`src/rtl/sweep_sequencer.sv`:
```
// Switch-sweep sequencer: steps a 4-way RF switch through the enabled states,
// triggers the VNA in each and waits for its acquisition-complete edge.
//
// Optional feature (macro SWEEP_TIMEOUT_EN): acquisition watchdog in WAIT_ACQ.
//
// Ports:
//   clk_50       - clock, all logic on the rising edge
//   rst_n        - asynchronous active-low reset
//   start        - one-cycle sweep start request (ignored while busy)
//   stop         - one-cycle abort, wins over start
//   loop         - restart the sweep after completion when high
//   mask[3:0]    - enabled switch states, latched at start
//   acq_ready    - asynchronous acquisition-complete level from the VNA
//   switch_state - demanded switch position (valid while state_req is high)
//   state_req    - one-cycle new-state strobe to the switcher
//   vna_trig     - VNA trigger pulse
//   busy         - high whenever the FSM is not in IDLE
//   sweep_done   - one-cycle pulse at sweep completion
//   timeout      - one-cycle watchdog pulse (tied low without the macro)
//   sweep_count  - completed sweeps, wraps 255 -> 0

module sweep_sequencer #(
    parameter logic [27:0] SETTLE_CYCLES  = 28'd500000,
    parameter logic [7:0]  TRIG_WIDTH     = 8'd50,
    parameter logic [27:0] TIMEOUT_CYCLES = 28'd50000000
) (
    input  logic       clk_50,
    input  logic       rst_n,
    input  logic       start,
    input  logic       stop,
    input  logic       loop,
    input  logic [3:0] mask,
    input  logic       acq_ready,
    output logic [1:0] switch_state,
    output logic       state_req,
    output logic       vna_trig,
    output logic       busy,
    output logic       sweep_done,
    output logic       timeout,
    output logic [7:0] sweep_count
);

    typedef enum logic [2:0] {
        IDLE,
        SELECT,
        SETTLE,
        TRIGGER,
        WAIT_ACQ,
        NEXT
    } state_t;

    localparam logic [27:0] SETTLE_LAST = SETTLE_CYCLES - 28'd1;
    localparam logic [27:0] TRIG_LAST   = {20'd0, TRIG_WIDTH} - 28'd1;

    state_t      state;
    state_t      nstate;
    logic [3:0]  mask_q;
    logic [1:0]  idx;
    logic [27:0] cnt;
    logic        acq_s1;
    logic        acq_s2;
    logic        acq_s3;
    logic        acq_evt;
    logic [2:0]  first_in;
    logic [2:0]  first_q;
    logic [2:0]  nxt;

    // Lowest set bit of m at or above position from; bit 2 of the
    // result flags that one was found.
    function automatic logic [2:0] pick(input logic [3:0] m,
                                        input logic [2:0] from);
        logic [2:0] r;
        r = 3'b000;
        for (int i = 3; i >= 0; i--) begin
            if (m[i] && (3'(i) >= from)) begin
                r = {1'b1, 2'(i)};
            end
        end
        return r;
    endfunction

    assign first_in = pick(mask, 3'd0);
    assign first_q  = pick(mask_q, 3'd0);
    assign nxt      = pick(mask_q, {1'b0, idx} + 3'd1);

    // Two flops for metastability, a third to find the rising edge.
    always_ff @(posedge clk_50 or negedge rst_n) begin
        if (!rst_n) begin
            acq_s1 <= 1'b0;
            acq_s2 <= 1'b0;
            acq_s3 <= 1'b0;
        end else begin
            acq_s1 <= acq_ready;
            acq_s2 <= acq_s1;
            acq_s3 <= acq_s2;
        end
    end

    assign acq_evt = acq_s2 & ~acq_s3;

    // State register
    always_ff @(posedge clk_50 or negedge rst_n) begin
        if (!rst_n) begin
            state <= IDLE;
        end else begin
            state <= nstate;
        end
    end

    // Next-state logic
    always_comb begin
        nstate = state;
        if (stop) begin
            nstate = IDLE;
        end else begin
            unique case (state)
                IDLE: begin
                    if (start && (mask != 4'd0)) begin
                        nstate = SELECT;
                    end
                end
                SELECT: begin
                    nstate = SETTLE;
                end
                SETTLE: begin
                    if (cnt == SETTLE_LAST) begin
                        nstate = TRIGGER;
                    end
                end
                TRIGGER: begin
                    if (cnt == TRIG_LAST) begin
                        nstate = WAIT_ACQ;
                    end
                end
                WAIT_ACQ: begin
                    if (acq_evt) begin
                        nstate = NEXT;
`ifdef SWEEP_TIMEOUT_EN
                    end else if (cnt == TIMEOUT_CYCLES) begin
                        nstate = IDLE;
`endif
                    end
                end
                NEXT: begin
                    if (nxt[2] || loop) begin
                        nstate = SELECT;
                    end else begin
                        nstate = IDLE;
                    end
                end
                default: begin
                    nstate = IDLE;
                end
            endcase
        end
    end

    // Output decode; pulses are suppressed when stop aborts the cycle
    // so they stay consistent with the datapath, which also holds.
    always_comb begin
        busy       = (state != IDLE);
        vna_trig   = (state == TRIGGER);
        sweep_done = (state == NEXT) && !nxt[2] && !stop;
`ifdef SWEEP_TIMEOUT_EN
        timeout    = (state == WAIT_ACQ) && (cnt == TIMEOUT_CYCLES)
                     && !acq_evt && !stop;
`else
        timeout    = 1'b0;
`endif
    end

    // Datapath: latched mask, index, cycle counter and registered outputs.
    // switch_state and state_req update on the same edge so the switcher
    // sees a valid position while the strobe is high.
    always_ff @(posedge clk_50 or negedge rst_n) begin
        if (!rst_n) begin
            mask_q       <= 4'd0;
            idx          <= 2'd0;
            cnt          <= 28'd0;
            switch_state <= 2'd0;
            state_req    <= 1'b0;
            sweep_count  <= 8'd0;
        end else begin
            state_req <= 1'b0;
            if (!stop) begin
                unique case (state)
                    IDLE: begin
                        if (start && (mask != 4'd0)) begin
                            mask_q <= mask;
                            idx    <= first_in[1:0];
                        end
                    end
                    SELECT: begin
                        switch_state <= idx;
                        state_req    <= 1'b1;
                        cnt          <= 28'd0;
                    end
                    SETTLE: begin
                        cnt <= (cnt == SETTLE_LAST) ? 28'd0 : cnt + 28'd1;
                    end
                    TRIGGER: begin
                        cnt <= (cnt == TRIG_LAST) ? 28'd0 : cnt + 28'd1;
                    end
                    WAIT_ACQ: begin
                        // Saturate so an endless wait cannot wrap.
                        if (cnt != TIMEOUT_CYCLES) begin
                            cnt <= cnt + 28'd1;
                        end
                    end
                    NEXT: begin
                        if (nxt[2]) begin
                            idx <= nxt[1:0];
                        end else begin
                            sweep_count <= sweep_count + 8'd1;
                            idx         <= first_q[1:0];
                        end
                    end
                    default: begin
                    end
                endcase
            end
        end
    end

endmodule

```
`config.mk`:
```
export PLATFORM = ihp-sg13g2
export DESIGN_NAME = sweep_sequencer
export DESIGN_NICKNAME = d
export VERILOG_FILES = /design/src/rtl/sweep_sequencer.sv
export SDC_FILE = /design/constraint.sdc
export NUM_CORES = 1
export LEC_CHECK = 0
export BUFFER_PORTS_ARGS = -buffer_cell sg13g2_buf_1
export CORE_ASPECT_RATIO = 0.6
export CORE_MARGIN = 24
export CORE_UTILIZATION = 45
export DETAILED_ROUTE_END_ITERATION = 12
export GPL_ROUTABILITY_DRIVEN = 0
export SLEW_MARGIN = 20
export SYNTH_ARGS = -nofsm -noshare
export SYNTH_HDL_FRONTEND = slang
export SYNTH_SLANG_ARGS = --single-unit
```
`constraint.sdc`:
```
create_clock -name clk_50 -period 1.6 [get_ports clk_50]
set_input_delay 0.24 -clock clk_50 [delete_from_list [all_inputs] [get_ports clk_50]]
set_output_delay 0.24 -clock clk_50 [all_outputs]
set_load 0.01 [all_outputs]
```
`ihp-sg13g2_excerpts/config.mk`:
```
# Some lines of ihp-sg13g2/config.mk
# A value set with ?= is a default, which the design's own settings replace.
export DONT_USE_CELLS += \
sg13g2_lgcp_1 \
sg13g2_sighold \
sg13g2_slgcp_1 \
sg13g2_dfrbp_2
export CORE_MARGIN ?= 17.5
export PLACE_DENSITY ?= 0.65
export MIN_ROUTING_LAYER    ?= Metal2
export MAX_ROUTING_LAYER    ?= Metal5
```
`ihp-sg13g2_excerpts/tech.lef`:
```
# Some lines of ihp-sg13g2/lef/sg13g2_tech.lef
LAYER Metal1
  TYPE ROUTING ;
  DIRECTION HORIZONTAL ;
  PITCH 0.42 ;
  WIDTH 0.16 ;
END Metal1
LAYER Metal2
  TYPE ROUTING ;
  DIRECTION VERTICAL ;
  PITCH 0.48 ;
  WIDTH 0.20 ;
END Metal2
LAYER Metal3
  TYPE ROUTING ;
  DIRECTION HORIZONTAL ;
  PITCH 0.42 ;
  WIDTH 0.20 ;
END Metal3
LAYER Metal4
  TYPE ROUTING ;
  DIRECTION VERTICAL ;
  PITCH 0.48 ;
  WIDTH 0.20 ;
END Metal4
LAYER Metal5
  TYPE ROUTING ;
  DIRECTION HORIZONTAL ;
  PITCH 0.42 ;
  WIDTH 0.20 ;
END Metal5
# Some lines of ihp-sg13g2/lef/sg13g2_stdcell.lef
SITE CoreSite
  CLASS CORE ;
  SIZE 0.48 BY 3.78 ;
END CoreSite
```
`ihp-sg13g2_excerpts/setRC.tcl`:
```
# Some lines of ihp-sg13g2/setRC.tcl
# Resistance in kohm and capacitance in pF, per um of wire. Final timing uses extracted values instead.
set_layer_rc -layer Metal2 -resistance 2.53519E-03 -capacitance 1.69121E-04
set_layer_rc -layer Metal3 -resistance 1.54329E-03 -capacitance 1.82832E-04
set_layer_rc -layer Metal4 -resistance 6.31424E-04 -capacitance 1.66454E-04
set_layer_rc -layer Metal5 -resistance 6.84051E-04 -capacitance 8.57431E-05
set_wire_rc -signal -resistance 2.07259E-03 -capacitance 1.73072E-04
set_wire_rc -clock -resistance 2.48603E-03 -capacitance 1.44812E-04
```
`ihp-sg13g2_excerpts/cells.lib`:
```
/* An excerpt, not the whole library; the values are those that the flow read. Cells: for some kinds
   of gate, the type with the most instances after synthesis of the first run. Some cells of the
   worst setup path after synthesis of the first run are included. Some of that path's arcs have
   their delay table, with only the index points near the path's slews and loads. Where several
   tables fit an arc's edges, the slowest sets its delay; tables that set no delay on this path are
   left out. Further tables are examples, with their first few index points only. Everything else is
   left out. */
/* ihp-sg13g2/lib/sg13g2_stdcell_typ_1p20V_25C.lib */
library (sg13g2_stdcell_typ_1p20V_25C) {
  delay_model : table_lookup;
  capacitive_load_unit (1,pf);
  leakage_power_unit : "1pW";
  time_unit : "1ns";
  voltage_unit : "1V";
  nom_temperature : 25;
  nom_voltage : 1.2;
  operating_conditions (sg13g2_stdcell_typ_1p20V_25C) {
    process : 1;
    temperature : 25;
    voltage : 1.2;
  }
  power_lut_template (POWER_7x7ds1) {
    variable_1 : input_transition_time;
    variable_2 : total_output_net_capacitance;
  }
  lu_table_template (TIMING_DELAY_7x7ds1) {
    variable_1 : input_net_transition;
    variable_2 : total_output_net_capacitance;
  }
  power_lut_template (passive_POWER_7x1ds1) {
    variable_1 : input_transition_time;
  }
  cell (sg13g2_and4_1) {
    area : 14.5152;
    pin (X) {
      direction : "output";
      function : "(A*B*C*D)";
      max_capacitance : 0.3;
      timing () {
        related_pin : "C";
        timing_sense : positive_unate;
        timing_type : combinational;
        cell_rise (TIMING_DELAY_7x7ds1) {
          index_1 ("0.0966, 0.174, 0.3294, 0.6408");
          index_2 ("0.001, 0.0234");
          values ( \
            "0.163985, 0.247489", \
            "0.185561, 0.270213", \
            "0.219531, 0.307341", \
            "0.270197, 0.363509" \
          );
        }
      }
    }
    pin (A) {
      direction : "input";
      capacitance : 0.00236977;
      rise_capacitance : 0.0023564;
      fall_capacitance : 0.00238314;
    }
    pin (B) {
      direction : "input";
      capacitance : 0.00249579;
      rise_capacitance : 0.00253026;
      fall_capacitance : 0.00246131;
    }
    pin (C) {
      direction : "input";
      capacitance : 0.00249119;
      rise_capacitance : 0.00253497;
      fall_capacitance : 0.00244741;
    }
    pin (D) {
      direction : "input";
      capacitance : 0.00249915;
      rise_capacitance : 0.00255237;
      fall_capacitance : 0.00244592;
    }
  }
  cell (sg13g2_buf_4) {
    area : 14.5152;
    pin (X) {
      direction : "output";
      function : "A";
      max_capacitance : 1.2;
      timing () {
        related_pin : "A";
        timing_sense : positive_unate;
        timing_type : combinational;
        cell_fall (TIMING_DELAY_7x7ds1) {
          index_1 ("0.0186, 0.0966");
          index_2 ("0.001, 0.0936, 0.156");
          values ( \
            "0.0624446, 0.126646, 0.162059", \
            "0.0998451, 0.165055, 0.200625" \
          );
        }
      }
    }
    pin (A) {
      direction : "input";
      capacitance : 0.00370215;
      rise_capacitance : 0.0038592;
      fall_capacitance : 0.00354511;
    }
  }
  cell (sg13g2_dfrbpq_1) {
    area : 48.9888;
    cell_leakage_power : 510.516;
    pin (Q) {
      direction : "output";
      function : "IQ";
      max_capacitance : 0.3;
    }
    pin (CLK) {
      direction : "input";
      capacitance : 0.00276968;
      rise_capacitance : 0.00296935;
      fall_capacitance : 0.00253673;
      internal_power () {
        rise_power (passive_POWER_7x1ds1) {
          index_1 ("0.0186, 0.0966, 0.174");
          values ( \
            "0.0110468, 0.0106605, 0.0106869" \
          );
        }
      }
    }
    pin (D) {
      direction : "input";
      capacitance : 0.00141962;
      rise_capacitance : 0.00140953;
      fall_capacitance : 0.00142972;
    }
    pin (RESET_B) {
      direction : "input";
      capacitance : 0.00508666;
      rise_capacitance : 0.00509659;
      fall_capacitance : 0.00507838;
    }
    ff (IQ,IQN) {
      clear : "RESET_B'";
      clocked_on : "CLK";
      next_state : "D";
    }
  }
  cell (sg13g2_inv_2) {
    area : 7.2576;
    pin (Y) {
      direction : "output";
      function : "!(A)";
      max_capacitance : 0.6;
      timing () {
        related_pin : "A";
        timing_sense : negative_unate;
        timing_type : combinational;
        cell_rise (TIMING_DELAY_7x7ds1) {
          index_1 ("0.0186, 0.0966");
          index_2 ("0.001, 0.0468");
          values ( \
            "0.0178818, 0.0843021", \
            "0.0336635, 0.126716" \
          );
        }
      }
    }
    pin (A) {
      direction : "input";
      capacitance : 0.00567488;
      rise_capacitance : 0.0057764;
      fall_capacitance : 0.00557335;
    }
  }
  cell (sg13g2_nand2_1) {
    area : 7.2576;
    cell_leakage_power : 81.2456;
    pin (Y) {
      direction : "output";
      function : "!(A*B)";
      max_capacitance : 0.3;
    }
    pin (A) {
      direction : "input";
      capacitance : 0.00288593;
      rise_capacitance : 0.00292764;
      fall_capacitance : 0.00284422;
    }
    pin (B) {
      direction : "input";
      capacitance : 0.00297812;
      rise_capacitance : 0.00309603;
      fall_capacitance : 0.0028602;
    }
  }
  cell (sg13g2_nand2_2) {
    area : 10.8864;
    pin (Y) {
      direction : "output";
      function : "!(A*B)";
      max_capacitance : 0.6;
      timing () {
        related_pin : "B";
        timing_sense : negative_unate;
        timing_type : combinational;
        cell_fall (TIMING_DELAY_7x7ds1) {
          index_1 ("0.0186, 0.0966");
          index_2 ("0.001, 0.0468, 0.078");
          values ( \
            "0.0335398, 0.133185, 0.199677", \
            "0.0573555, 0.170153, 0.237361" \
          );
        }
      }
    }
    pin (A) {
      direction : "input";
      capacitance : 0.00559162;
      rise_capacitance : 0.00568422;
      fall_capacitance : 0.00549903;
    }
    pin (B) {
      direction : "input";
      capacitance : 0.00571313;
      rise_capacitance : 0.00595231;
      fall_capacitance : 0.00547395;
    }
  }
  cell (sg13g2_nand3_1) {
    area : 9.072;
    pin (Y) {
      direction : "output";
      function : "!(A*B*C)";
      max_capacitance : 0.3;
      timing () {
        related_pin : "C";
        timing_sense : negative_unate;
        timing_type : combinational;
        cell_fall (TIMING_DELAY_7x7ds1) {
          index_1 ("0.0186, 0.0966");
          index_2 ("0.001, 0.0234");
          values ( \
            "0.0571511, 0.192513", \
            "0.0828929, 0.223763" \
          );
        }
      }
    }
    pin (A) {
      direction : "input";
      capacitance : 0.00287977;
      rise_capacitance : 0.00291574;
      fall_capacitance : 0.0028438;
    }
    pin (B) {
      direction : "input";
      capacitance : 0.00300949;
      rise_capacitance : 0.00311491;
      fall_capacitance : 0.00290407;
    }
    pin (C) {
      direction : "input";
      capacitance : 0.00297917;
      rise_capacitance : 0.00310025;
      fall_capacitance : 0.00285809;
    }
  }
  cell (sg13g2_nor2_1) {
    area : 7.2576;
    cell_leakage_power : 82.9235;
    pin (Y) {
      direction : "output";
      function : "!(A+B)";
      max_capacitance : 0.3;
      internal_power () {
        related_pin : "B";
        rise_power (POWER_7x7ds1) {
          index_1 ("0.0186, 0.0966");
          index_2 ("0.001, 0.0234, 0.039");
          values ( \
            "0.00214703, 0.00254861, 0.00255102", \
            "0.00206685, 0.00230515, 0.00233929" \
          );
        }
      }
    }
    pin (A) {
      direction : "input";
      capacitance : 0.00304068;
      rise_capacitance : 0.00301218;
      fall_capacitance : 0.00306918;
    }
    pin (B) {
      direction : "input";
      capacitance : 0.00291906;
      rise_capacitance : 0.00299277;
      fall_capacitance : 0.00284534;
    }
  }
  cell (sg13g2_nor4_2) {
    area : 21.7728;
    pin (Y) {
      direction : "output";
      function : "!(A+B+C+D)";
      max_capacitance : 0.6;
      timing () {
        related_pin : "A";
        timing_sense : negative_unate;
        timing_type : combinational;
        cell_rise (TIMING_DELAY_7x7ds1) {
          index_1 ("0.0186, 0.0966");
          index_2 ("0.001, 0.0468, 0.078");
          values ( \
            "0.111204, 0.386114, 0.570494", \
            "0.13666, 0.41212, 0.597162" \
          );
        }
      }
    }
    pin (A) {
      direction : "input";
      capacitance : 0.00575888;
      rise_capacitance : 0.00569235;
      fall_capacitance : 0.0058254;
    }
    pin (B) {
      direction : "input";
      capacitance : 0.00571716;
      rise_capacitance : 0.00569981;
      fall_capacitance : 0.0057345;
    }
    pin (C) {
      direction : "input";
      capacitance : 0.00567206;
      rise_capacitance : 0.00570015;
      fall_capacitance : 0.00564397;
    }
    pin (D) {
      direction : "input";
      capacitance : 0.00553397;
      rise_capacitance : 0.00571868;
      fall_capacitance : 0.00534926;
    }
  }
  cell (sg13g2_o21ai_1) {
    area : 9.072;
    cell_leakage_power : 126.64;
    pin (Y) {
      direction : "output";
      function : "!((A1+A2)*B1)";
      max_capacitance : 0.3;
    }
    pin (A1) {
      direction : "input";
      capacitance : 0.00337155;
      rise_capacitance : 0.00346418;
      fall_capacitance : 0.00327892;
    }
    pin (A2) {
      direction : "input";
      capacitance : 0.0033406;
      rise_capacitance : 0.00352754;
      fall_capacitance : 0.00315366;
    }
    pin (B1) {
      direction : "input";
      capacitance : 0.00320963;
      rise_capacitance : 0.00329962;
      fall_capacitance : 0.00311964;
    }
  }
  cell (sg13g2_xnor2_1) {
    area : 14.5152;
    pin (Y) {
      direction : "output";
      function : "!(A^B)";
      max_capacitance : 0.3;
      timing () {
        related_pin : "B";
        timing_sense : positive_unate;
        timing_type : combinational;
        when : "A";
        cell_fall (TIMING_DELAY_7x7ds1) {
          index_1 ("0.0186, 0.0966, 0.174");
          index_2 ("0.001, 0.0234");
          values ( \
            "0.0719399, 0.16319", \
            "0.103958, 0.197621", \
            "0.124748, 0.219568" \
          );
        }
      }
    }
    pin (A) {
      direction : "input";
      capacitance : 0.00562179;
      rise_capacitance : 0.00565498;
      fall_capacitance : 0.0055886;
    }
    pin (B) {
      direction : "input";
      capacitance : 0.00508831;
      rise_capacitance : 0.00510961;
      fall_capacitance : 0.00506701;
    }
  }
}
```
==> Word level (Yosys, flattened, before mapping) <==
Index checks and enable logic that the tools add are counted.
{ "totals": {"out_inout_bits": 15, "latch_bits": 0, "romBits": 0, "ff_bits": 51, "inputBits": 10, "mem_count": 0, "ram_bits": 0, "wordCells": 84} }
{ "op_classes": {"n_mul": 0, "n_eq_ne": 14, "add_sub_neg": 3, "bitwise": 4, "div_mod_pow": 0, "muxes": 28, "shift": 0, "n_reduce_logical": 21, "magnitude_cmp": 4} }
{ "op_table": {"columns": ["operator", "n"], "rows": [
  ["$pmux 28 s4", 1],
  ["$mux 28", 3],
  ["$add 28x1->28 const B", 1],
  ["$eq 28x19->1 const B", 1],
  ["$eq 28x6->1 const B", 1],
  ["$ne 28x26->1 const B", 1],
  ["$mux 3", 9],
  ["$mux 2", 10],
  ["$pmux 3 s6", 1],
  ["$reduce_and 3->1", 4],
  ["$ne 3x3->1 const B", 3],
  ["$add 8x1->8 const B", 1],
  ["$reduce_bool 4->1", 2],
  ["$logic_and 1x1->1", 7],
  ["$eq 3x2->1 const B", 2],
  ["$eq 3x3->1 const B", 2],
  ["$ge 1x3->1 const A", 2],
  ["$ge 2x3->1 const A", 2],
  ["$ne 2x2->1 const B", 2],
  ["$pmux 2 s2", 1],
  ["$reduce_and 4->1", 1],
  ["$add 2x1->3 const B", 1],
  ["$eq 3x1->1 const B", 1],
  ["$logic_not 3->1", 1],
  ["other kinds (9)", 14]
]} }

==> Longest topological paths before layout <==
Gate-level depths: netlist of the first run.
{ "depth": {"word_depth": 11, "ltp_mapped": 9, "mapped_depth_nobuf": 6} }

==> Worst setup path before layout of the first run <==
No wires, ideal clock.
{ "synth_path": {"kind": "input to register", "from": "in stop", "to": "reg sweep_count[7]", "required_time_ps": 1477, "setup_slack_ps": 311, "path_stages": 7, "t_arrival_ps": 1166, "path_cell_list": "buf_4 > inv_2 > nand2_2 > nor4_2 > and4_1 > nand3_1 > xnor2_1"} }
{ "synth_via": {"elab_chain_cells": 2} }
{ "synth_lines": {"columns": ["item", "line", "rtl"], "rows": [
  ["start: declaration", "30", "input logic stop,"],
  ["$not 1->1 (no line)", null, null],
  ["$reduce_and 3->1 (no line)", null, null],
  ["end signal: assignment", "214", "sweep_count <= sweep_count + 8'd1;"],
  ["end: declaration", "40", "output logic [7:0] sweep_count"]
]} }
Every way passes these cells.
A chain may end at the register's enable or synchronous reset.

==> Worst setup path in the final report of the first run <==
{ "layout_path": {"from": "reg cnt[13]", "to": "reg cnt[23]"} }
{ "layout_via": {"elab_chain_cells": 3} }
{ "layout_lines": {"columns": ["item", "line", "rtl"], "rows": [
  ["start: declaration", "59", "logic [27:0] cnt;"],
  ["start signal: assignment", "199", "cnt <= (cnt == SETTLE_LAST) ? 28'd0 : cnt + 28'd1;"],
  ["start signal: assignment", "202", "cnt <= (cnt == TRIG_LAST) ? 28'd0 : cnt + 28'd1;"],
  ["start signal: assignment", "207", "cnt <= cnt + 28'd1;"],
  ["$add 28x1->28 (tied with other cells)", "199, 202, 207", null],
  ["$mux 28 (tied with other cells)", "206", "if (cnt != TIMEOUT_CYCLES) begin"],
  ["$pmux 28 s4 / $reduce_and 3->1 (equally long branches)", null, null]
]} }
Parallel ways exist; a longest one is shown, timed or not. The select of a mux whose other input is x is not followed.

==> Cells and area after synthesis of the first run, for the excerpt's cell types <==
{ "synth_cells_by_type": {"columns": ["lib_cell", "n", "area_um2"], "rows": [
  ["dfrbpq_1", 51, 2498.4],
  ["nor2_1", 48, 348.4],
  ["nand2_1", 23, 166.9],
  ["nand3_1", 18, 163.3],
  ["o21ai_1", 17, 154.2],
  ["xnor2_1", 11, 159.7],
  ["and4_1", 6, 87.1],
  ["buf_4", 5, 72.6],
  ["nor4_2", 2, 43.5],
  ["nand2_2", 1, 10.9],
  ["inv_2", 1, 7.3],
  ["types not in the excerpt (26)", 140, 1538.6],
  ["total", 323, 5250.8]
]} }

==> Slew, load and delay along the worst setup path after synthesis of the first run <==
No wires, ideal clock.
{ "synth_path_start": {"kind": "input to register", "input_arrival_ns": 0.2400} }
{ "synth_arcs": {"columns": ["lib_cell", "pins", "edges", "input_slew_ns", "fanout", "load_cap_pF", "cell_delay_ns", "t_out_ns"], "rows": [
  ["buf_4", "A to X", "fall to fall", 0.0000, 8, 0.0265, 0.0711, 0.3111],
  ["inv_2", "A to Y", "fall to rise", 0.0344, 4, 0.0144, 0.0421, 0.3532],
  ["nand2_2", "B to Y", "rise to fall", 0.0390, 2, 0.0112, 0.0628, 0.4160],
  ["nor4_2", "A to Y", "fall to rise", 0.0502, 7, 0.0300, 0.2957, 0.7117],
  ["and4_1", "C to X", "rise to rise", 0.3084, 3, 0.0114, 0.2556, 0.9672],
  ["nand3_1", "C to Y", "rise to fall", 0.0747, 1, 0.0051, 0.1010, 1.0682],
  ["xnor2_1", "B to Y", "fall to fall", 0.0783, 1, 0.0014, 0.0982, 1.1664]
]} }
{ "synth_capture": {"t_arrival_ns": 1.1664, "required_time_ns": 1.4770, "setup_slack_ns": 0.3106} }

==> flow_summary.json, run 1 <==
{
  "fin_crit_ps": 1456,
  "fin_util_pct": 51.58,
  "hold_depth": 1,
  "synth.distinct_cells": 37,
  "row_count": 21,
  "internal-power_mw": 2.427,
  "path_delay_family": "simple AND/OR/NAND/NOR gates",
  "start_kind": "register",
  "synthesis.nets": 333,
  "cp_cell_sequence": "and4_1 -> nand3_1 -> nor3_1 -> nand4_1 -> xor2_1 -> nor2_1",
  "report.power.total_mw": 3.008,
  "max_cap_viol_count": 0,
  "wl_um": 9842,
  "start_util_pct": 47.52,
  "peakVddDrop_mv": 5.053,
  "antenna_cells": 0,
  "ys.flop_type": "dfrbpq_1",
  "cts_tree": "built",
  "grt_max_degree": 9,
  "rsz0062_at_grt": "false",
  "wl_metal3_um": 5324,
  "core_um2": 11050,
  "wire_per_inst_um": 26.39,
  "dieArea_um2": 24680,
  "worst-path-buf-inv": 0,
  "synthCells": 323,
  "crit_slowest_cell": "nor3_1",
  "critPathKind": "reg2reg",
  "yosys.area.top_type": "dfrbpq_1",
  "ant_nets": 0,
  "ioPinCount": 25,
  "nNetsFinal": 380,
  "cts_buffers": 9,
  "yosysSeqAreaShare_pct": 47.58,
  "power.density_nw_per_um2": 527.7,
  "drv_slew": 0,
  "syn_avg_cell_area_um2": 16.26,
  "status": "finished, final reports clean",
  "grt_pass1_wl_um": 16080,
  "drive_gt1_share_pct": 6.166,
  "p_sw_share_pct": 19.29,
  "htree_levels": 3,
  "clock_sinks": 51,
  "ctsResizeCount": 0,
  "max_freq_mhz": 686.7,
  "die_h_um": 131.7,
  "hold_violations": 0,
  "ys_seq_elements": 51,
  "synth_common_cells": "dfrbpq_1 (51), nor2_1 (48), nand2_1 (23)",
  "skew_ps": 3.675,
  "cp-end-kind": "register",
  "netSwitchingPower_mw": 0.5801,
  "num_vias": 2399,
  "finalCritPeriodShare_pct": 91.02,
  "max-clock-path-buffers": 2,
  "hold_class": "in2reg",
  "fin_hold_ws_ps": 158.6,
  "worstPathRequired_ps": 1660,
  "yosysMostFrequentCell": "dfrbpq_1",
  "grt_pass1_vias": 2587,
  "hold_buffers": 0,
  "seqPwrFrac_pct": 64.5,
  "grt_use_total_pct": 5.573,
  "tap-cell-count": 0,
  "crit_cells": 6,
  "max-slew-margin-rel_pct": 86.94,
  "cp_max_fo": 6,
  "area_growth_pct": 8.535,
  "clkTransAtPathRegs_ps": 30,
  "cts-root-buf": "buf_8",
  "via_per_inst": 6.432,
  "wl_metal2_um": 4391,
  "grt-ovfl-total": 0,
  "synthTopCellsByArea": "dfrbpq_1 (48%), nor2_1 (6.6%), xor2_1 (4.4%)",
  "wl_metal4_um": 127,
  "drc_errors": 0,
  "synth.top_cell.area_share_pct": 47.58,
  "drv_fanout": 0,
  "drt_iter0_drc": 89,
  "antenna_found_initial": 0,
  "rr_worst_depth": 6,
  "postCtsSetupBuffers": 0,
  "p_comb_share_pct": 10.8,
  "tns_ps": 0,
  "drtPass1Iterations": 5,
  "io_buffer_count": 23,
  "worstMarginPinSlew_ps": 327.5,
  "p_leak_nw": 355.1,
  "crit_arrival_ps": 1510,
  "yosysWarnings": 1,
  "place_hpwl_um": 7794,
  "clockPowerShare_pct": 24.7,
  "netlist_area_um2": 5251,
  "max_stage_delay_ps": 320,
  "clk_latency_ps": 180,
  "die_w_um": 187.5,
  "setup_viol_count_final": 0
}
[stage by stage]
stage	setup WS, ps	cell area (um^2)	std cells
detailed placement	199.5	5460	359
CTS	124.0	5699	373
floorplan	310.6	5251	323
finish	143.7	5699	373
global route	27.54	5699	373
global placement	215.9	5460	359
[sequential cells by signal (all words and copies together), names as in the netlist]
signal        cells
state_req         1
acq_s1            1
acq_s2            1
acq_s3            1
state             3
idx               2
cnt              28
mask_q            4
switch_state      2
sweep_count       8
[per-layer routing]
layer | share of wire [%] | track usage, %
Metal4 | 1.3 | 0
Metal2 | 45 | 11.62
Metal5 | 0 | 0
Metal3 | 54 | 10.71
[path summary, 6_finish.rpt]
path / startpoint / to / slack [ps]
worst min register to register: acq_s1$_DFF_PN0_ / acq_s2$_DFF_PN0_ / 200
worst min-delay path: acq_ready / acq_s1$_DFF_PN0_ / 160
min in group asynchronous: rst_n / cnt[25]$_DFFE_PN0P_ / 430
worst max register to register: cnt[13]$_DFFE_PN0P_ / cnt[23]$_DFFE_PN0P_ / 140
max in group asynchronous: rst_n / acq_s2$_DFF_PN0_ / 850
worst max-delay path: cnt[13]$_DFFE_PN0P_ / cnt[23]$_DFFE_PN0P_ / 140
[cell families after synthesis]
group           share of synthesized area (%)
buf+inv                                 4.285
other cells                            0.1382
flops                                   47.58
xor+xnor                                7.464
compound gates                          6.530
mux                                     2.073
simple gates                            31.93
[placed cells by master, fill, tap and decap left out, types with 10 or more instances in the layout]
cell type	count
inv_1	14
nand2_1	23
nand4_1	16
xor2_1	16
nand3_1	18
nand2b_1	11
a21oi_1	12
nor2_1	48
xnor2_1	11
buf_1	45
dfrbpq_1	51
o21ai_1	17
buf_8	10
nor3_1	13
nor4_1	10
[power by group through the flow]
stage               clock network (mW)  registers, mW  logic (mW)
floorplan                            0           1.94       0.228
global placement                     0           1.96       0.316
detailed placement                   0           1.96       0.322
CTS                              0.758           1.94       0.323
global route                     0.802           1.96       0.366
finish                           0.742           1.94       0.325
[cell type report]
class / instances / area (um^2)
tie cells: 1 / 7.258
fillers: 652 / 5351
multi-input cells: 248 / 2520
inverters: 10 / 56.25
clock buffers: 9 / 212.3
flip-flops and latches: 51 / 2498
clock inverters: 5 / 27.22
repair buffers: 49 / 377.4
[worst reg2reg max path, delay by kind of cell, from the launching register on]
family / cells / stage delay, ps
and+or+nand+nor: 5 / 970
DFF: 1 / 250
xor gates and xnor gates: 1 / 130
No activity file was read; power rests on OpenSTA's default activity.
==> inputs of run 2 (changes only) <==
--- a/config.mk
+++ b/config.mk
@@ -11,6 +11,7 @@
 export CORE_UTILIZATION = 45
 export DETAILED_ROUTE_END_ITERATION = 12
 export GPL_ROUTABILITY_DRIVEN = 0
+export PLACE_DENSITY = 0.66
 export SLEW_MARGIN = 20
 export SYNTH_ARGS = -nofsm -noshare
 export SYNTH_HDL_FRONTEND = slang
==> flow_summary.json, run 2 (same netlist as run 1, synthesis figures left out) <==
{
  "status": "finished, final reports clean",
  "crit_arrival_ps": 1570,
  "fin_area_um2": 5723,
  "cts_buffers": 9,
  "drive_gt1_share_pct": 5.277,
  "cts_tree": "built",
  "die_h_um": 131.7,
  "max-slew-margin-rel_pct": 87.85,
  "grt-ovfl-total": 0,
  "fin_util_pct": 51.79,
  "tap-cell-count": 0,
  "clock_sinks": 51,
  "grt_pass1_vias": 2566,
  "setup_viol_count_final": 0,
  "num_vias": 2392,
  "place_hpwl_um": 7685,
  "area_growth_pct": 8.984,
  "wire_per_inst_um": 25.77,
  "clk_latency_ps": 180,
  "dieArea_um2": 24680,
  "cp-end-kind": "register",
  "drv_fanout": 0,
  "wl_um": 9767,
  "place_area_um2": 5483,
  "worstMarginPinSlew_ps": 304.7,
  "grt_pass1_wl_um": 15820,
  "postCtsSetupBuffers": 0,
  "layout_commonest_cell": "buf_1",
  "antenna_found_initial": 0,
  "critPathKind": "reg2reg",
  "largest_register_ff_count": 28,
  "via_per_inst": 6.311,
  "row_count": 21,
  "critPathLaunch": "cnt[13]$_DFFE_PN0P_",
  "drt_iter0_drc": 114,
  "core_um2": 11050,
  "peakVddDrop_mv": 5.108,
  "max_freq_mhz": 663.8,
  "max_cap_viol_count": 0,
  "cp_max_fo": 8,
  "io_buffer_count": 23,
  "rr_startpoint": "cnt[13]$_DFFE_PN0P_",
  "hold_buffers": 0,
  "ctsResizeCount": 0,
  "largestRegisters": "cnt x28, sweep_count x8, mask_q x4",
  "drv_slew": 0,
  "dp_cells": 365,
  "rsz0062_at_grt": "false",
  "cts-root-buf": "buf_8",
  "ioPinCount": 25,
  "r2r_end": "cnt[1]$_DFFE_PN0P_",
  "ant_nets": 0,
  "power.density_nw_per_um2": 525.3,
  "skew_ps": 3.670,
  "grt_max_degree": 9,
  "die_w_um": 187.5,
  "critPathCapture": "cnt[1]$_DFFE_PN0P_",
  "htree_levels": 3,
  "r2r_setup_slack_ps": 90,
  "grt_use_total_pct": 5.506,
  "n_fill_cell": 648,
  "start_kind": "register",
  "max-clock-path-buffers": 2,
  "hold_violations": 0,
  "layout_common_cells": "buf_1 (54), dfrbpq_1 (51), nor2_1 (48), nand2_1 (23), nand3_1 (18)",
  "clkTransAtPathRegs_ps": 30,
  "hold_class": "in2reg",
  "drc_errors": 0,
  "p_leak_nw": 352.6,
  "finalCritPeriodShare_pct": 94.15,
  "start_util_pct": 47.52,
  "drtPass1Iterations": 4,
  "worstPathRequired_ps": 1660,
  "fin_crit_ps": 1506,
  "nNetsFinal": 386,
  "antenna_cells": 0,
  "layout.cells.non_filler": 379,
  "largest_register": "cnt",
  "tns_ps": 0,
  "rr_worst_depth": 7
}
[run 2: changes by cell type in the layout (fill, tap and decap cells not counted)]
| cell | before | now |
|---|---|---|
| buf_1 | 45 | 54 |
| buf_2 | 3 | 1 |
| buf_8 | 10 | 9 |
[run 2: cell type report]
type / instances / area [um^2] / area share [%]
multi-input cells: 248 / 2520 / 44.04
flip-flops and latches: 51 / 2498 / 43.66
repair buffers: 55 / 401.0 / 7.007
clock buffers: 9 / 212.3 / 3.710
inverters: 10 / 56.25 / 0.9829
clock inverters: 5 / 27.22 / 0.4756
tie cells: 1 / 7.258 / 0.1268
[run 2: worst min-delay path by stage]
stage	start	end	slack [ps]	depth (start not counted)
after floorplan	acq_s1$_DFF_PN0_	acq_s2$_DFF_PN0_	180	0
after global placement	acq_s1$_DFF_PN0_	acq_s2$_DFF_PN0_	180	0
after detailed placement	acq_s1$_DFF_PN0_	acq_s2$_DFF_PN0_	190	0
after CTS	acq_ready	acq_s1$_DFF_PN0_	130	1
after global routing	acq_ready	acq_s1$_DFF_PN0_	120	1
final	acq_ready	acq_s1$_DFF_PN0_	140	1
[run 2: through the flow]
stage	hold slack (ps)	setup WS (ps)	total power, mW
final	142.9	93.62	3.006
after global routing	117.5	16.69	3.120
after CTS	132.7	152.8	3.024
after detailed placement	186.2	172.7	2.273
after global placement	184.8	124.5	2.269
after floorplan	183.6	310.6	2.168
[run 2: where the power goes]
part	switching, mW	total, mW	internal (mW)
clock	0.324	0.748	0.423
combinational	0.179	0.314	0.135
sequential	0.0790	1.94	1.87
[run 2: worst max-delay path, stage by stage, from the launching register on]
cell and delay, ps:
dfrbpq_1 260, and4_1 250, nand4_1 180, or4_1 240, buf_1 150, and2_1 140, o21ai_1 50, a21o_1 120
[run 2: layer usage]
layer	GRT usage [%]	up-vias	routed length, um
Metal2	10.86	1080	4152
Metal4	0.01798	0	184
Metal5	0	-	0
Metal3	11.04	42	5430
Metal1	-	1270	-
==> inputs of run 3 (changes only) <==
--- a/config.mk
+++ b/config.mk
@@ -5,13 +5,13 @@
 export SDC_FILE = /design/constraint.sdc
 export NUM_CORES = 1
 export LEC_CHECK = 0
-export BUFFER_PORTS_ARGS = -buffer_cell sg13g2_buf_1
 export CORE_ASPECT_RATIO = 0.6
 export CORE_MARGIN = 24
 export CORE_UTILIZATION = 45
 export DETAILED_ROUTE_END_ITERATION = 12
+export DONT_BUFFER_PORTS = 1
 export GPL_ROUTABILITY_DRIVEN = 0
-export PLACE_DENSITY = 0.66
+export PLACE_DENSITY = 0.64
 export SLEW_MARGIN = 20
 export SYNTH_ARGS = -nofsm -noshare
 export SYNTH_HDL_FRONTEND = slang
==> flow_summary.json, run 3 (same netlist as run 1, synthesis figures left out) <==
{
  "seqPwrFrac_pct": 65.7,
  "netSwitchingPower_mw": 0.5690,
  "skew_ps": 5.146,
  "power.density_nw_per_um2": 543.8,
  "max_freq_mhz": 659.0,
  "fin_crit_ps": 1517,
  "dieArea_um2": 24680,
  "hold_violations": 0,
  "layout_commonest_cell": "dfrbpq_1",
  "ioPinCount": 25,
  "cts-root-buf": "buf_8",
  "internal-power_mw": 2.405,
  "critPathKind": "reg2reg",
  "num_vias": 2309,
  "io_buffer_count": 0,
  "place_hpwl_um": 7295,
  "crit_arrival_ps": 1580,
  "htree_levels": 3,
  "layout_common_cells": "dfrbpq_1 (51), nor2_1 (48), nand2_1 (23), buf_1 (19), nand3_1 (18)",
  "max-slew-margin-rel_pct": 85.21,
  "drc_errors": 0,
  "clockPowerShare_pct": 25.3,
  "start_util_pct": 47.52,
  "start_kind": "register",
  "p_sw_share_pct": 19.13,
  "grt-ovfl-total": 0,
  "grt_use_total_pct": 5.483,
  "p_comb_share_pct": 9.0,
  "p_leak_nw": 370.5,
  "rsz0062_at_grt": "false",
  "drtPass1Iterations": 5,
  "register_area_um2": 2498,
  "max-clock-path-buffers": 2,
  "drv_slew": 0,
  "die_h_um": 131.7,
  "worstPathRequired_ps": 1660,
  "row_count": 21,
  "cp_cell_sequence": "nor4_1 -> nand2_1 -> or4_1 -> buf_1 -> nand4_1 -> xor2_1 -> nor2_1",
  "wire_per_inst_um": 27.98,
  "crit_slowest_cell": "nor4_1",
  "clock_sinks": 51,
  "grt_pass1_vias": 2457,
  "clkTransAtPathRegs_ps": 30,
  "multi_input_area_um2": 2531,
  "clk_latency_ps": 180,
  "cp_max_fo": 7,
  "postCtsSetupBuffers": 0,
  "core_um2": 11050,
  "worstMarginPinSlew_ps": 370.8,
  "largest_register": "cnt",
  "cts_buffers": 9,
  "setup_viol_count_final": 0,
  "ant_nets": 0,
  "cp-end-kind": "register",
  "die_w_um": 187.5,
  "max_stage_delay_ps": 350,
  "largestRegisters": "cnt x28, sweep_count x8, mask_q x4",
  "tns_ps": 0,
  "dp_cells": 329,
  "largest_register_ff_count": 28,
  "area_growth_pct": 4.181,
  "status": "finished, final reports clean",
  "drt_iter0_drc": 100,
  "peakVddDrop_mv": 4.252,
  "cts_tree": "built",
  "max_cap_viol_count": 0,
  "layout.cells.non_filler": 343,
  "via_per_inst": 6.732,
  "antenna_found_initial": 0,
  "nNetsFinal": 350,
  "tap-cell-count": 0,
  "grt_max_degree": 52,
  "antenna_cells": 0,
  "finalCritPeriodShare_pct": 94.84,
  "grt_pass1_wl_um": 15620,
  "n_fill_cell": 641,
  "hold_class": "in2reg",
  "drv_fanout": 0,
  "drive_gt1_share_pct": 5.831,
  "wl_um": 9598
}
==> run 3: what timing repair did <==
item                                    CTS  global route
hold buffers                              0             0
endpoints found under the hold margin     0             0
resized for setup                         0             1
endpoints found under the setup margin    0             2
==> run 3: final timing paths <==
path	from	to	depth (start not counted)	slack (ps)
max reg2reg	cnt[1]$_DFFE_PN0P_	cnt[8]$_DFFE_PN0P_	7	80
max	cnt[1]$_DFFE_PN0P_	cnt[8]$_DFFE_PN0P_	7	80
max in group asynchronous	rst_n	mask_q[2]$_DFFE_PN0P_	0	1370
min reg2reg	acq_s1$_DFF_PN0_	acq_s2$_DFF_PN0_	0	190
min in group asynchronous	rst_n	state_req$_DFF_PN0_	0	160
min	acq_ready	acq_s1$_DFF_PN0_	0	90
==> run 3: worst max-delay path: cells and delay by family (launching register included) <==
kind                      cells  cell delay, ps
DFF                           1             210
buffers and inverters         1             170
xor gates and xnor gates      1             110
and+or+nand+nor               5             920
==> run 3: metal layers <==
| metal | vias up | wire length [um] | GRT usage, % |
|---|---|---|---|
| Metal1 | 1196 | - | - |
| Metal2 | 1059 | 4222 | 11.78 |
| Metal3 | 52 | 5084 | 10.16 |
| Metal4 | 2 | 248 | 0.03596 |
| Metal5 | - | 43 | 0.08368 |
==> run 3: power by group through the flow <==
| stage | Clock, mW | Sequential (mW) | Combinational, mW |
|---|---|---|---|
| 2_1_floorplan | 0 | 1.94 | 0.228 |
| 3_3_place_gp | 0 | 1.97 | 0.255 |
| 3_5_place_dp | 0 | 1.97 | 0.265 |
| 4_1_cts | 0.768 | 1.96 | 0.266 |
| 5_1_grt | 0.821 | 1.97 | 0.306 |
| 6_report | 0.754 | 1.95 | 0.267 |
==> run 3: cell type report <==
cell class / instances / area share, %
clock buffers: 9 / 3.881
clock inverters: 5 / 0.4975
inverters: 10 / 1.028
multi-input cells: 248 / 46.27
flip-flops and latches: 51 / 45.67
tie cells: 1 / 0.1327
repair buffers: 19 / 2.521
==> run 3: through the flow <==
step	cell area (um^2)	total power [mW]	hold slack [ps]	utilization (%)	worst slack, ps
after floorplan	5251	2.168	183.6	-	310.6
after global placement	5220	2.226	184.9	47.24	178.6
after detailed placement	5220	2.236	185.0	47.24	144.4
after CTS	5460	2.989	74.13	49.41	138.0
after global routing	5470	3.093	64.00	49.51	13.79
final	5470	2.975	90.22	49.51	82.54
